### src/rtl/branchpredictor_assoc.sv
// Set-associative branch predictor / BTB: combinational lookup on current_pc,
// execute-stage feedback updates counters, targets and round-robin victims.
module branchpredictor_assoc #(
  parameter int INDEX_BITS       = 2,
  parameter int WAYS             = 2,
  parameter int CTR_BITS         = 2,
  parameter bit ALLOC_TAKEN_ONLY = 1'b0
) (
  input  logic        clk,
  input  logic        reset,
  input  logic        flush,
  input  logic [31:0] current_pc,
  input  logic        feedback_enable,
  input  logic        feedback_branch_taken,
  input  logic [31:0] feedback_branch_addr,
  input  logic [31:0] feedback_current_pc,
  output logic [31:0] branch_addr,
  output logic        branch_taken,
  output logic        opinion
);

  localparam int SETS  = 1 << INDEX_BITS;
  localparam int TAG_W = 30 - INDEX_BITS;
  localparam int WAY_W = (WAYS > 1) ? $clog2(WAYS) : 1;

  localparam logic [CTR_BITS-1:0] CTR_MAX    = '1;
  localparam logic [CTR_BITS-1:0] CTR_WEAK_T = {1'b1, {(CTR_BITS-1){1'b0}}};
  localparam logic [CTR_BITS-1:0] CTR_WEAK_N = {1'b0, {(CTR_BITS-1){1'b1}}};

  logic                valid_reg  [SETS][WAYS];
  logic [TAG_W-1:0]    tag_reg    [SETS][WAYS];
  logic [29:0]         target_reg [SETS][WAYS];
  logic [CTR_BITS-1:0] ctr_reg    [SETS][WAYS];
  logic [WAY_W-1:0]    victim_reg [SETS];

  logic unused_low_bits;
  assign unused_low_bits = ^{current_pc[1:0], feedback_current_pc[1:0], feedback_branch_addr[1:0]};

  // ---------------- lookup ----------------
  logic [INDEX_BITS-1:0] lu_index;
  logic [TAG_W-1:0]      lu_tag;
  logic [WAYS-1:0]       lu_match;

  assign lu_index = current_pc[INDEX_BITS+1:2];
  assign lu_tag   = current_pc[31:INDEX_BITS+2];

  // ---------------- feedback ----------------
  logic [INDEX_BITS-1:0] fb_index;
  logic [TAG_W-1:0]      fb_tag;
  logic [WAYS-1:0]       fb_match;

  assign fb_index = feedback_current_pc[INDEX_BITS+1:2];
  assign fb_tag   = feedback_current_pc[31:INDEX_BITS+2];

  genvar gi;
  generate
    for (gi = 0; gi < WAYS; gi++) begin : g_match
      assign lu_match[gi] = valid_reg[lu_index][gi] && (tag_reg[lu_index][gi] == lu_tag);
      assign fb_match[gi] = valid_reg[fb_index][gi] && (tag_reg[fb_index][gi] == fb_tag);
    end
  endgenerate

  always_comb begin
    opinion      = 1'b0;
    branch_taken = 1'b0;
    branch_addr  = 32'd0;
    for (int w = 0; w < WAYS; w++) begin
      if (lu_match[w]) begin
        opinion      = 1'b1;
        branch_taken = ctr_reg[lu_index][w][CTR_BITS-1];
        branch_addr  = {target_reg[lu_index][w], 2'b00};
      end
    end
  end

  logic                fb_hit;
  logic [WAY_W-1:0]    fb_hit_way;
  logic                fb_has_free;
  logic [WAY_W-1:0]    fb_free_way;
  logic [WAY_W-1:0]    alloc_way;
  logic [WAY_W-1:0]    write_way;
  logic [CTR_BITS-1:0] hit_ctr;
  logic [CTR_BITS-1:0] ctr_next;
  logic                do_update;
  logic                do_alloc;

  // Descending scan so the lowest-numbered invalid way wins.
  always_comb begin
    fb_hit      = 1'b0;
    fb_hit_way  = '0;
    fb_has_free = 1'b0;
    fb_free_way = '0;
    for (int w = WAYS - 1; w >= 0; w--) begin
      if (fb_match[w]) begin
        fb_hit     = 1'b1;
        fb_hit_way = WAY_W'(w);
      end
      if (!valid_reg[fb_index][w]) begin
        fb_has_free = 1'b1;
        fb_free_way = WAY_W'(w);
      end
    end
  end

  assign alloc_way = fb_has_free ? fb_free_way : victim_reg[fb_index];
  assign write_way = fb_hit ? fb_hit_way : alloc_way;
  assign hit_ctr   = ctr_reg[fb_index][fb_hit_way];
  assign do_update = feedback_enable && !flush;
  assign do_alloc  = do_update && !fb_hit && (!ALLOC_TAKEN_ONLY || feedback_branch_taken);

  always_comb begin
    ctr_next = hit_ctr;
    if (feedback_branch_taken) begin
      if (hit_ctr != CTR_MAX) ctr_next = hit_ctr + CTR_BITS'(1);
    end else begin
      if (hit_ctr != '0) ctr_next = hit_ctr - CTR_BITS'(1);
    end
  end

  always_ff @(posedge clk or posedge reset) begin
    if (reset) begin
      for (int s = 0; s < SETS; s++) begin
        victim_reg[s] <= '0;
        for (int w = 0; w < WAYS; w++) begin
          valid_reg[s][w] <= 1'b0;
          ctr_reg[s][w]   <= '0;
        end
      end
    end else if (flush) begin
      for (int s = 0; s < SETS; s++) begin
        victim_reg[s] <= '0;
        for (int w = 0; w < WAYS; w++) valid_reg[s][w] <= 1'b0;
      end
    end else if (do_update) begin
      if (fb_hit) begin
        ctr_reg[fb_index][fb_hit_way] <= ctr_next;
      end else if (do_alloc) begin
        valid_reg[fb_index][alloc_way] <= 1'b1;
        ctr_reg[fb_index][alloc_way]   <= feedback_branch_taken ? CTR_WEAK_T : CTR_WEAK_N;
        if (!fb_has_free && WAYS > 1) victim_reg[fb_index] <= victim_reg[fb_index] + WAY_W'(1);
      end
    end
  end

  // Tag and target carry no reset: they are meaningless while valid is clear.
  always_ff @(posedge clk) begin
    if (do_update && (fb_hit || do_alloc)) begin
      target_reg[fb_index][write_way] <= feedback_branch_addr[31:2];
      if (do_alloc) tag_reg[fb_index][write_way] <= fb_tag;
    end
  end

endmodule

### config.mk
export PLATFORM = ihp-sg13g2
export DESIGN_NAME = branchpredictor_assoc
export DESIGN_NICKNAME = d
export VERILOG_FILES = /design/src/rtl/branchpredictor_assoc.sv
export SDC_FILE = /design/constraint.sdc
export NUM_CORES = 1
export LEC_CHECK = 0
export ABC_AREA = 1
export BUFFER_PORTS_ARGS = -buffer_cell sg13g2_buf_2
export CAP_MARGIN = 20
export CORE_ASPECT_RATIO = 0.8
export CORE_MARGIN = 25
export CORE_UTILIZATION = 57
export CTS_BUF_LIST = sg13g2_buf_4 sg13g2_buf_8
export DETAILED_ROUTE_END_ITERATION = 12
export PLACE_DENSITY_LB_ADDON = 0.15
export SETUP_SLACK_MARGIN = 0.3
export SLEW_MARGIN = 25
export SYNTH_ARGS = -nofsm -noshare
export SYNTH_HDL_FRONTEND = slang
export SYNTH_SLANG_ARGS = --single-unit
export TNS_END_PERCENT = 20
### constraint.sdc
create_clock -name clk -period 1.8 [get_ports clk]
set_input_delay 0.18 -clock clk [delete_from_list [all_inputs] [get_ports clk]]
set_output_delay 0.18 -clock clk [all_outputs]
set_load 0.02 [all_outputs]
### ihp-sg13g2_excerpts/config.mk
# From ihp-sg13g2/config.mk (excerpt)
# A value set with ?= is a default, which the design's own settings replace.
export DONT_USE_CELLS += \
sg13g2_lgcp_1 \
sg13g2_sighold \
sg13g2_slgcp_1 \
sg13g2_dfrbp_2
export MIN_ROUTING_LAYER    ?= Metal2
export MAX_ROUTING_LAYER    ?= Metal5
### ihp-sg13g2_excerpts/tech.lef
# From ihp-sg13g2/lef/sg13g2_tech.lef (excerpt)
LAYER Metal2
  TYPE ROUTING ;
  DIRECTION VERTICAL ;
  PITCH 0.48 ;
  WIDTH 0.20 ;
END Metal2
LAYER Metal3
  TYPE ROUTING ;
  DIRECTION HORIZONTAL ;
  PITCH 0.42 ;
  WIDTH 0.20 ;
END Metal3
LAYER Metal4
  TYPE ROUTING ;
  DIRECTION VERTICAL ;
  PITCH 0.48 ;
  WIDTH 0.20 ;
END Metal4
LAYER Metal5
  TYPE ROUTING ;
  DIRECTION HORIZONTAL ;
  PITCH 0.42 ;
  WIDTH 0.20 ;
END Metal5
# From ihp-sg13g2/lef/sg13g2_stdcell.lef (excerpt)
SITE CoreSite
  CLASS CORE ;
  SIZE 0.48 BY 3.78 ;
END CoreSite
### ihp-sg13g2_excerpts/setRC.tcl
# From ihp-sg13g2/setRC.tcl (excerpt)
# kohm/um and pF/um, for estimates until the routed wires are extracted.
set_layer_rc -layer Metal2 -resistance 2.53519E-03 -capacitance 1.69121E-04
set_layer_rc -layer Metal3 -resistance 1.54329E-03 -capacitance 1.82832E-04
set_layer_rc -layer Metal4 -resistance 6.31424E-04 -capacitance 1.66454E-04
set_layer_rc -layer Metal5 -resistance 6.84051E-04 -capacitance 8.57431E-05
set_wire_rc -signal -resistance 2.07259E-03 -capacitance 1.73072E-04
set_wire_rc -clock -resistance 2.48603E-03 -capacitance 1.44812E-04
### ihp-sg13g2_excerpts/cells.lib
/* An excerpt, not the whole library; the values are those that the flow read. Cells: for some kinds
   of gate, the type with the most instances after synthesis of the first run. It also covers part
   of the worst setup path after layout of the first run. Delay tables are given for some arcs of
   that path, cut to the rows and columns near its slews and loads. Of an arc's conditions, only
   those that set its delay on the path are kept. Everything else is left out. */
/* ihp-sg13g2/lib/sg13g2_stdcell_typ_1p20V_25C.lib */
library (sg13g2_stdcell_typ_1p20V_25C) {
  delay_model : table_lookup;
  capacitive_load_unit (1,pf);
  leakage_power_unit : "1pW";
  time_unit : "1ns";
  voltage_unit : "1V";
  nom_temperature : 25;
  nom_voltage : 1.2;
  operating_conditions (sg13g2_stdcell_typ_1p20V_25C) {
    process : 1;
    temperature : 25;
    voltage : 1.2;
  }
  lu_table_template (TIMING_DELAY_7x7ds1) {
    variable_1 : input_net_transition;
    variable_2 : total_output_net_capacitance;
  }
  cell (sg13g2_a21oi_1) {
    area : 9.072;
    cell_leakage_power : 114.477;
    pin (Y) {
      direction : "output";
      function : "!((A1*A2)+B1)";
      timing () {
        related_pin : "B1";
        timing_sense : negative_unate;
        timing_type : combinational;
        when : "(A1 * !A2)";
        cell_rise (TIMING_DELAY_7x7ds1) {
          index_1 ("0.0186, 0.0966");
          index_2 ("0.001, 0.0234, 0.039");
          values ( \
            "0.0442518, 0.177882, 0.26846", \
            "0.0714742, 0.213119, 0.303945" \
          );
        }
      }
    }
    pin (A1) {
      direction : "input";
      capacitance : 0.00301392;
    }
    pin (A2) {
      direction : "input";
      capacitance : 0.00304949;
    }
    pin (B1) {
      direction : "input";
      capacitance : 0.00287829;
    }
  }
  cell (sg13g2_buf_8) {
    area : 23.5872;
    pin (X) {
      direction : "output";
      function : "A";
      timing () {
        related_pin : "A";
        timing_sense : positive_unate;
        timing_type : combinational;
        cell_fall (TIMING_DELAY_7x7ds1) {
          index_1 ("0.0186, 0.0966, 0.174");
          index_2 ("0.001, 0.1872, 0.312");
          values ( \
            "0.0630408, 0.128584, 0.164302", \
            "0.100198, 0.166951, 0.202729", \
            "0.124937, 0.193854, 0.229647" \
          );
        }
      }
    }
    pin (A) {
      direction : "input";
      capacitance : 0.00856578;
    }
  }
  cell (sg13g2_dfrbpq_1) {
    area : 48.9888;
    cell_leakage_power : 510.516;
    pin (Q) {
      direction : "output";
      function : "IQ";
    }
    pin (CLK) {
      direction : "input";
      capacitance : 0.00276968;
    }
    pin (D) {
      direction : "input";
      capacitance : 0.00141962;
    }
    pin (RESET_B) {
      direction : "input";
      capacitance : 0.00508666;
    }
    ff (IQ,IQN) {
      clear : "RESET_B'";
      clocked_on : "CLK";
      next_state : "D";
    }
  }
  cell (sg13g2_inv_1) {
    area : 5.4432;
    cell_leakage_power : 63.0032;
    pin (Y) {
      direction : "output";
      function : "!(A)";
    }
    pin (A) {
      direction : "input";
      capacitance : 0.00286745;
    }
  }
  cell (sg13g2_nand2_1) {
    area : 7.2576;
    cell_leakage_power : 81.2456;
    pin (Y) {
      direction : "output";
      function : "!(A*B)";
    }
    pin (A) {
      direction : "input";
      capacitance : 0.00288593;
    }
    pin (B) {
      direction : "input";
      capacitance : 0.00297812;
    }
  }
  cell (sg13g2_nand2b_1) {
    area : 9.072;
    pin (Y) {
      direction : "output";
      function : "!(!A_N*B)";
      timing () {
        related_pin : "B";
        timing_sense : negative_unate;
        timing_type : combinational;
        cell_rise (TIMING_DELAY_7x7ds1) {
          index_1 ("0.0186, 0.0966");
          index_2 ("0.001, 0.0234, 0.039");
          values ( \
            "0.0261567, 0.0904872, 0.133911", \
            "0.0523392, 0.133828, 0.178331" \
          );
        }
      }
    }
    pin (A_N) {
      direction : "input";
      capacitance : 0.00224218;
    }
    pin (B) {
      direction : "input";
      capacitance : 0.00302537;
    }
  }
  cell (sg13g2_nor2_1) {
    area : 7.2576;
    pin (Y) {
      direction : "output";
      function : "!(A+B)";
      timing () {
        related_pin : "A";
        timing_sense : negative_unate;
        timing_type : combinational;
        cell_rise (TIMING_DELAY_7x7ds1) {
          index_1 ("0.0966, 0.174, 0.3294");
          index_2 ("0.001, 0.0234");
          values ( \
            "0.0656106, 0.20404", \
            "0.078468, 0.231196", \
            "0.0942048, 0.278964" \
          );
        }
      }
    }
    pin (A) {
      direction : "input";
      capacitance : 0.00304068;
    }
    pin (B) {
      direction : "input";
      capacitance : 0.00291906;
    }
  }
  cell (sg13g2_nor2_2) {
    area : 10.8864;
    pin (Y) {
      direction : "output";
      function : "!(A+B)";
      timing () {
        related_pin : "B";
        timing_sense : negative_unate;
        timing_type : combinational;
        cell_rise (TIMING_DELAY_7x7ds1) {
          index_1 ("0.0186, 0.0966, 0.174");
          index_2 ("0.001, 0.0234, 0.039");
          values ( \
            "0.0310609, 0.0993172, 0.144975", \
            "0.0515849, 0.133242, 0.179925", \
            "0.062146, 0.161613, 0.212425" \
          );
        }
      }
    }
    pin (A) {
      direction : "input";
      capacitance : 0.00580332;
    }
    pin (B) {
      direction : "input";
      capacitance : 0.00560432;
    }
  }
  cell (sg13g2_o21ai_1) {
    area : 9.072;
    cell_leakage_power : 126.64;
    pin (Y) {
      direction : "output";
      function : "!((A1+A2)*B1)";
      timing () {
        related_pin : "B1";
        timing_sense : negative_unate;
        timing_type : combinational;
        when : "(!A1 * A2)";
        cell_fall (TIMING_DELAY_7x7ds1) {
          index_1 ("0.0186, 0.0966");
          index_2 ("0.001, 0.0234, 0.039");
          values ( \
            "0.0305325, 0.125421, 0.189685", \
            "0.0513187, 0.164905, 0.230136" \
          );
        }
      }
    }
    pin (A1) {
      direction : "input";
      capacitance : 0.00337155;
    }
    pin (A2) {
      direction : "input";
      capacitance : 0.0033406;
    }
    pin (B1) {
      direction : "input";
      capacitance : 0.00320963;
    }
  }
}
Cells and area after synthesis of the first run, for the excerpt's cell types
- instances and area (cell ; number ; area (µm²)):
    nand2_1 ; 707 ; 5131.1
    o21ai_1 ; 637 ; 5778.9
    dfrbpq_1 ; 492 ; 24102.5
    inv_1 ; 351 ; 1910.6
    a21oi_1 ; 342 ; 3102.6
    nor2_1 ; 238 ; 1727.3
    buf_8 ; 62 ; 1462.4
    nor2_2 ; 59 ; 642.3
    nand2b_1 ; 42 ; 381.0
    types not in the excerpt (26) ; 680 ; 7889.2
    all cells ; 3610 ; 52127.9

Worst setup path after layout of the first run, arc by arc
Loads are pin plus wire capacitance. Wire resistance can move a delay away from a plain table lookup.
- path type: in2out
- input arrival: 0.1800 ns
- arcs (cell ; timing arc ; edge in and out ; wire delay to the input (ns) ; input slew (ns) ; output load (pF) ; arc delay (ns)):
    buf_2 ; A to X ; fall to fall ; 0.0000 ; 0.0001 ; 0.0202 ; 0.0779
    buf_8 ; A to X ; fall to fall ; 0.0002 ; 0.0421 ; 0.0922 ; 0.1025
    buf_4 ; A to X ; fall to fall ; 0.0049 ; 0.0518 ; 0.0469 ; 0.1100
    buf_2 ; A to X ; fall to fall ; 0.0006 ; 0.0498 ; 0.0154 ; 0.0950
    buf_2 ; A to X ; fall to fall ; 0.0002 ; 0.0362 ; 0.0380 ; 0.1189
    a21oi_1 ; A2 to Y ; fall to rise ; 0.0006 ; 0.0704 ; 0.0054 ; 0.1001
    o21ai_1 ; B1 to Y ; rise to fall ; 0.0000 ; 0.0790 ; 0.0048 ; 0.0652
    nand2_1 ; B to Y ; fall to rise ; 0.0000 ; 0.0490 ; 0.0095 ; 0.0633
    nor2_1 ; B to Y ; rise to fall ; 0.0001 ; 0.0549 ; 0.0040 ; 0.0402
    a21oi_1 ; B1 to Y ; fall to rise ; 0.0000 ; 0.0298 ; 0.0056 ; 0.0761
    nand4_1 ; C to Y ; rise to fall ; 0.0001 ; 0.0781 ; 0.0093 ; 0.1661
    nor2_1 ; A to Y ; fall to rise ; 0.0001 ; 0.1447 ; 0.0066 ; 0.1103
    nand4_1 ; A to Y ; rise to fall ; 0.0001 ; 0.0821 ; 0.0102 ; 0.1541
    buf_4 ; A to X ; fall to fall ; 0.0002 ; 0.1501 ; 0.0255 ; 0.1341
    nor2_2 ; B to Y ; fall to rise ; 0.0012 ; 0.0376 ; 0.0098 ; 0.0641
    buf_8 ; A to X ; rise to rise ; 0.0001 ; 0.0650 ; 0.0487 ; 0.0967
    buf_16 ; A to X ; rise to rise ; 0.0017 ; 0.0380 ; 0.0588 ; 0.0760
    buf_16 ; A to X ; rise to rise ; 0.0031 ; 0.0287 ; 0.0414 ; 0.0687
    nand4_1 ; A to Y ; rise to fall ; 0.0008 ; 0.0242 ; 0.0052 ; 0.0927
    nand2b_1 ; B to Y ; fall to rise ; 0.0000 ; 0.0954 ; 0.0210 ; 0.1241
    buf_8 ; A to X ; rise to rise ; 0.0005 ; 0.1074 ; 0.0260 ; 0.1069
- data arrival time: 2.2385 ns
- required time: 1.6200 ns
- setup slack: -0.6185 ns

==> summary.md, run 1 <==
| Metric | Value |
|---|---|
| Outcome | `finished with violations` |
| Failing checks | `max-fanout violations, negative setup slack` |
| Largest net degree at the start of global routing | `17` |
| Mux cell area share after synthesis | `0.00313` |
| CTS Buf Count | `79` |
| FF-to-FF Start | `tag_reg[3][37]$_DFFE_PP_` |
| Post-DR vias/cell | `5.60` |
| Layout cell share with drive strength beyond 1 | `0.186` |
| Seq cells post-synth | `492` |
| Critical Path Fanout Max | `8` |
| Gr usage total | `0.132` |
| Drt drc | `0` |
| Min cycle time layout | `2.42 ns` |
| Hold slack | `0.166 ns` |
| ANT cells | `0` |
| Compound-Gate Fraction of Synth Area | `0.192` |
| Die H | `320 um` |
| Max FFs per register | `240` |
| CTS max path bufs | `3` |
| Final Hold Vio Count | `0` |
| Placer Congestion | `0.528` |
| Io pins | `135` |
| WL/cell | `26.2 um` |
| WS Path Type | `primary input to output pin` |
| # Taps | `0` |
| Area growth from synthesis to layout | `28.4%` |
| Setup tns final | `-87.04 ns` |
| Setup ws final | `-0.618 ns` |
| Rows | `71` |
| XOR/XNOR share of the synthesized area | `0.00808` |
| P_leak | `1950 nW` |
| Worst-case vdd ir drop | `12.7 mV` |
| Drt initial violations | `1805` |
| Post-route ant nets | `0` |
| Worst Tran Pin Value | `0.267 ns` |
| Mapped Area | `52100 um^2` |
| Dpl ws | `-0.900 ns` |
| Initial antenna violation count | `0` |
| Synthesized instance count | `3610` |
| Slew Viols, Final | `0` |
| Clk_skew | `0.0177 ns` |
| Pins over their fanout limit | `1` |
| I/O Buffers | `126` |
| Commonest non-fill, non-tap cells in the layout | `nand2_1, o21ai_1, buf_1` |
| Final wirelength | `129000 um` |
| CTS root buffer | `buf_8` |
| Max-Cap Viols | `0` |
| Slew HR | `0.893` |
| Reg clk slew, reported paths | `0.03 ns` |
| Fmax | `0.413 GHz` |
| First-pass GRT wire length | `192000 um` |
| Cell Pwr Density | `450 nW/um^2` |
| Clock sinks | `492` |
| Die ar. | `124000 um^2` |
| Vias in the first global route | `27.1k` |
| Fillers | `4219` |
| Simple-Gate Fraction of Synth Area | `0.212` |
| Placement-stage cell area | `61600 um^2` |
| Setup crit end kind | `output pin` |
| Critical path arrival | `2.24 ns` |
| GRT Residual Overflow | `0` |
| H-tree depth | `4` |
| Most common cell after layout, fill and taps aside | `nand2_1` |
| CTS tree | `done` |
| DPL Wire Length | `101000 um` |
| Power, Total | `0.0301 W` |
| Register area share after synthesis | `0.462` |
| Req. time, crit path | `1.62 ns` |
| Ys Warns | `1` |
| Nets@finish | `5017` |
| Vias | `27.6k` |
| Final Cycle Share | `1.34` |
| Iteration count of the initial detailed-routing pass | `6` |
| Final setup vio count | `507` |
| Starting Density | `0.576` |
| Syn Area/Cell | `14.4 um^2` |
| Footprint of the multi-input gates | `22100 um^2` |
| Worst setup SP type | `primary input` |
| Post-synth cell types | `35` |
| Final instance area | `67000 um^2` |
| RSZ-0062 raised after global routing | `yes` |
| Clock Latency Late Sink | `0.36 ns` |
| Core box area | `90600 um^2` |
| Hold Startpoint | `feedback_current_pc[30]` |
| Register area | `24100 um^2` |
| Die Wd | `388 um` |
| Worst Hold Class | `primary input to flop` |
| Largest family of logic cells by synthesized area | `simple AND/OR/NAND/NOR gates` |
| Critical path startpoint | `current_pc[2]` |
[cells in the mapped netlist]
master	number	area [um^2]
a21o_1	5	63.5
a21oi_1	342	3100
a21oi_2	37	537
a221oi_1	4	58.1
a22oi_1	43	466
and2_1	7	63.5
buf_1	91	660
buf_16	21	953
buf_2	65	590
buf_4	49	711
buf_8	62	1460
dfrbpq_1	492	24100
inv_1	351	1910
inv_2	3	21.8
inv_4	2	21.8
inv_8	2	36.3
mux2_1	9	163
nand2_1	707	5130
nand2_2	100	1090
nand2b_1	42	381
nand3_1	111	1010
nand3b_1	1	12.7
nand4_1	47	512
nor2_1	238	1730
nor2_2	59	642
nor2b_1	35	318
nor2b_2	2	25.4
nor3_1	12	109
nor4_1	2	21.8
o21ai_1	637	5780
or4_1	1	14.5
tiehi	1	7.26
tielo	1	7.26
xnor2_1	22	319
xor2_1	7	102
[per-layer routing]
layer / wire, um / share of wire / global-route usage
Metal3: 61300 / 0.48 / 0.234
Metal5: 295 / 0.0023 / 0.000797
Metal4: 6260 / 0.049 / 0.00395
Metal2: 60800 / 0.47 / 0.294
[power by group]
group          internal, W  switching (W)
registers           0.0178       0.000935
clock network      0.00336        0.00284
logic              0.00222        0.00294
total               0.0234        0.00672
[path summary, 6_finish.rpt]
path / cells past startpoint / slack [ns] / end
max: 21 / -0.62 / branch_addr[9]
min: 4 / 0.17 / tag_reg[3][54]$_DFFE_PP_
max reg2reg: 22 / -0.22 / target_reg[2][36]$_DFFE_PP_
min reg2reg: 2 / 0.29 / target_reg[3][51]$_DFFE_PP_
max in group asynchronous: 3 / 1.25 / ctr_reg[12]$_DFFE_PP0P_
min in group asynchronous: 2 / 0.26 / victim_reg[2]$_DFFE_PP0P_
[area by class of cell]
cell class                      instances  share of cell area
Timing Repair Buffer                 1049               0.201
Sequential cell                       492               0.360
Clock buffer                           82              0.0289
Multi-Input combinational cell       2470               0.330
Clock inverter                          1           0.0000813
Inverter                              358              0.0299
Tie cell                              466              0.0505
[timing repair]
| action | CTS | global route |
|---|---|---|
| gates resized for setup | 201 | 125 |
| hold buffers | 30 | 0 |
| setup buffers | 50 | 27 |
| pin swaps | 37 | 31 |
| hold endpoints to repair | 85 | 0 |
| endpoints found under the setup margin | 524 | 524 |
[critical path, stage by stage]
cell      delay, ns
buf_2          0.08
buf_8          0.10
buf_4          0.11
buf_2          0.09
buf_2          0.12
a21oi_1        0.10
o21ai_1        0.07
nand2_1        0.06
nor2_1         0.04
a21oi_1        0.08
nand4_1        0.17
nor2_1         0.11
nand4_1        0.15
buf_4          0.13
nor2_2         0.06
buf_8          0.10
buf_16         0.08
buf_16         0.07
nand4_1        0.09
nand2b_1       0.12
buf_8          0.11
[cell families (layout without fill, tap and decap cells)]
group	Yosys count	in the layout
flops	492	492
xor+xnor	29	29
other cells	2	466
simple gates	1364	1364
compound gates	1068	1068
buf+inv	646	1490
mux	9	9
[metrics by stage]
stage	instances	utilization
after global routing	4918	0.739
final	4918	0.739
after detailed placement	4728	0.680
after CTS	4891	0.728
after global placement	4725	0.680
after floorplan	4074	-
Note: power is estimated with default switching activity, not from simulation.
==> inputs of run 2 (changes only) <==
--- a/config.mk
+++ b/config.mk
@@ -15,6 +15,7 @@
 export DETAILED_ROUTE_END_ITERATION = 12
 export PLACE_DENSITY_LB_ADDON = 0.15
 export SETUP_SLACK_MARGIN = 0.3
+export SKIP_LAST_GASP = 1
 export SLEW_MARGIN = 25
 export SYNTH_ARGS = -nofsm -noshare
 export SYNTH_HDL_FRONTEND = slang
==> run 2 against run 1 <==
  * The flow still finishes with violations (max-fanout violations, negative setup slack)
  * Cell count rose by 0.24%
  * Non-clock buffer count rose by 12
  * Critical endpoint is now branch_addr[24]
  * Sequential power barely moved
  * Hold slack improved by 0.011 ns
  * Count of clock-buffer cells in the layout did not move
  * Critical path type unchanged
  * Register-to-register slack got worse by 0.02 ns
  * Via count rose by 0.81%
  * Design area rose by 0.54%
  * Fmax barely moved
  * Clock power barely moved
  * Sequential cell count did not move
  * Largest power group unchanged
  * Global-route usage barely moved
==> summary.md, run 2 (synthesis gave the netlist of run 1 again) <==
| Metric | Value |
|---|---|
| Worst setup SP type | `primary input (unchanged)` |
| H-tree depth | `4 (unchanged)` |
| Fmax | `0.414 GHz (was 0.413 GHz)` |
| Rows | `71 (unchanged)` |
| CTS Buf Count | `79 (unchanged)` |
| Cell Pwr Density | `449 nW/um^2 (was 450 nW/um^2)` |
| Reg clk slew, reported paths | `0.03 ns (about the same)` |
| WL Metal2 | `61700 um (was 60800 um)` |
| Final setup vio count | `515 (was 507)` |
| RSZ-0062 raised after global routing | `yes (unchanged)` |
| Clock Latency Late Sink | `0.36 ns (about the same)` |
| First-pass GRT wire length | `192000 um (about the same)` |
| Iteration count of the initial detailed-routing pass | `5 (was 6)` |
| Final Hold Vio Count | `0 (unchanged)` |
| Largest net degree at the start of global routing | `17 (unchanged)` |
| Core box area | `90600 um^2 (unchanged)` |
| CTS tree | `done (unchanged)` |
| Nets@finish | `5029 (was 5017)` |
| Drt drc | `0 (unchanged)` |
| # Taps | `0 (unchanged)` |
| Min cycle time layout | `2.42 ns (about the same)` |
| Slew HR | `0.884 (was 0.893)` |
| Worst Tran Pin Value | `0.291 ns (was 0.267 ns)` |
| Initial antenna violation count | `0 (unchanged)` |
| FF-to-FF Start | `tag_reg[1][49]$_DFFE_PP_ (was tag_reg[3][37]$_DFFE_PP_)` |
| Critical Path Fanout Max | `8 (unchanged)` |
| Clock sinks | `492 (unchanged)` |
| Failing checks | `max-fanout violations, negative setup slack (unchanged)` |
| Gr usage total | `0.132 (about the same)` |
| Setup ws final | `-0.617 ns (was -0.618 ns)` |
| Post-route ant nets | `0 (unchanged)` |
| Area growth from synthesis to layout | `29.1% (was 28.4%)` |
| WS Path Type | `primary input to output pin (unchanged)` |
| Max FFs per register | `240 (unchanged)` |
| Worst-case vdd ir drop | `23.0 mV (was 12.7 mV)` |
| Final Cycle Share | `1.34 (about the same)` |
| Starting Density | `0.576 (unchanged)` |
| Drt initial violations | `1974 (was 1805)` |
| Placer Congestion | `0.528 (unchanged)` |
| Worst Hold Class | `primary input to flop (unchanged)` |
| ANT cells | `0 (unchanged)` |
| Critical path arrival | `2.24 ns (about the same)` |
| Metal4 WL post-DR | `6230 um (was 6260 um)` |
| Outcome | `finished with violations (unchanged)` |
| Commonest non-fill, non-tap cells in the layout | `o21ai_1, nand2_1, buf_1 (was nand2_1, o21ai_1, buf_1)` |
| GRT Residual Overflow | `0 (unchanged)` |
| P_leak | `1950 nW (about the same)` |
| Metal3 Wirelength | `61400 um (was 61300 um)` |
| Setup tns final | `-82.16 ns (was -87.04 ns)` |
| I/O Buffers | `126 (unchanged)` |
| Footprint of the multi-input gates | `22200 um^2 (was 22100 um^2)` |
| Vias | `27.8k (was 27.6k)` |
| CTS root buffer | `buf_8 (unchanged)` |
| Fillers | `4164 (was 4219)` |
| WL/cell | `26.3 um (was 26.2 um)` |
| Io pins | `135 (unchanged)` |
| Layout cell share with drive strength beyond 1 | `0.189 (was 0.186)` |
| Die ar. | `124000 um^2 (unchanged)` |
| Vias in the first global route | `27.1k (about the same)` |
| Max-Cap Viols | `0 (unchanged)` |
| Dpl ws | `-0.900 ns (unchanged)` |
| Final wirelength | `130000 um (was 129000 um)` |
| Hold Startpoint | `feedback_current_pc[30] (unchanged)` |
| Die H | `320 um (unchanged)` |
| DPL Wire Length | `101000 um (unchanged)` |
| Setup crit end kind | `output pin (unchanged)` |
| Critical path startpoint | `current_pc[2] (unchanged)` |
| Clk_skew | `0.0219 ns (was 0.0177 ns)` |
| Req. time, crit path | `1.62 ns (about the same)` |
| Die Wd | `388 um (unchanged)` |
| Slew Viols, Final | `0 (unchanged)` |
| CTS max path bufs | `3 (unchanged)` |
| Pins over their fanout limit | `1 (unchanged)` |
| Post-DR vias/cell | `5.64 (was 5.60)` |
| Register area | `24100 um^2 (about the same)` |
| Most common cell after layout, fill and taps aside | `o21ai_1 (was nand2_1)` |
-- run 2: changes by cell type in the layout (fill, tap and decap cells not counted), moves of 4 or more --
cell     change
buf_8       -26
nand2_1     -38
nand2_2     +38
buf_4        +4
buf_2       -21
buf_1       +41
buf_16      +14
-- run 2: power by group --
| group | total [W] | switching (W) | internal [W] |
|---|---|---|---|
| logic | 0.00524 | 0.00297 | 0.00226 |
| clock network | 0.00619 | 0.00283 | 0.00336 |
| registers | 0.0188 | 0.000955 | 0.0178 |
-- run 2: timing repair --
item	CTS	global route
setup endpoints to repair	524	524
gates cloned	0	0
hold buffers	30	0
resized for setup	182	160
endpoints found under the hold margin	85	0
setup buffers	50	39
pin swaps	37	54
-- run 2: final cells by class --
cell class	instances	area share
multi-input cells	2470	0.331
flip-flops and latches	492	0.358
inverters	358	0.0298
repair buffers	1061	0.202
tie cells	466	0.0502
clock inverters	1	0.0000809
clock buffers	82	0.0287
-- run 2: final timing paths --
check / to / slack, ns / cells after the start
min in group asynchronous: victim_reg[2]$_DFFE_PP0P_ / 0.27 / 2
worst min-delay path: tag_reg[3][54]$_DFFE_PP_ / 0.18 / 4
worst min register to register: target_reg[3][46]$_DFFE_PP_ / 0.29 / 2
worst max-delay path: branch_addr[24] / -0.62 / 20
max in group asynchronous: ctr_reg[9]$_DFFE_PP0P_ / 1.24 / 3
worst max register to register: target_reg[2][54]$_DFFE_PP_ / -0.24 / 20
-- run 2: through the flow --
step	hold WS [ns]	instances	cell area [um^2]	total power, W	util
4_1_cts	0.127	4891	65800	0.0299	0.727
2_1_floorplan	0.267	4074	55600	0.0216	-
5_1_grt	0.133	4930	67300	0.0313	0.743
6_report	0.178	4930	67300	0.0302	0.743
3_3_place_gp	0.276	4725	61600	0.0234	0.680
3_5_place_dp	0.280	4728	61600	0.0236	0.680
-- run 2: critical path, cell delays in order --
cell and delay [ns]:
buf_2 0.08, buf_8 0.10, buf_4 0.13, buf_2 0.10, buf_2 0.13, a21oi_1 0.09, o21ai_1 0.05, nand2_1 0.09
a21oi_1 0.09, nand4_1 0.14, nor2_1 0.12, nand4_1 0.15, buf_4 0.13, nor2_2 0.06, buf_8 0.10, buf_8 0.08
buf_16 0.07, nand4_1 0.12, nand2b_1 0.09, buf_2 0.11
-- run 2: metal layers --
layer	vias up	track usage	share of wire
Metal5	-	0.000797	0.0038
Metal4	27	0.00395	0.048
Metal3	999	0.234	0.47
Metal2	12400	0.293	0.48
Metal1	14300	-	-
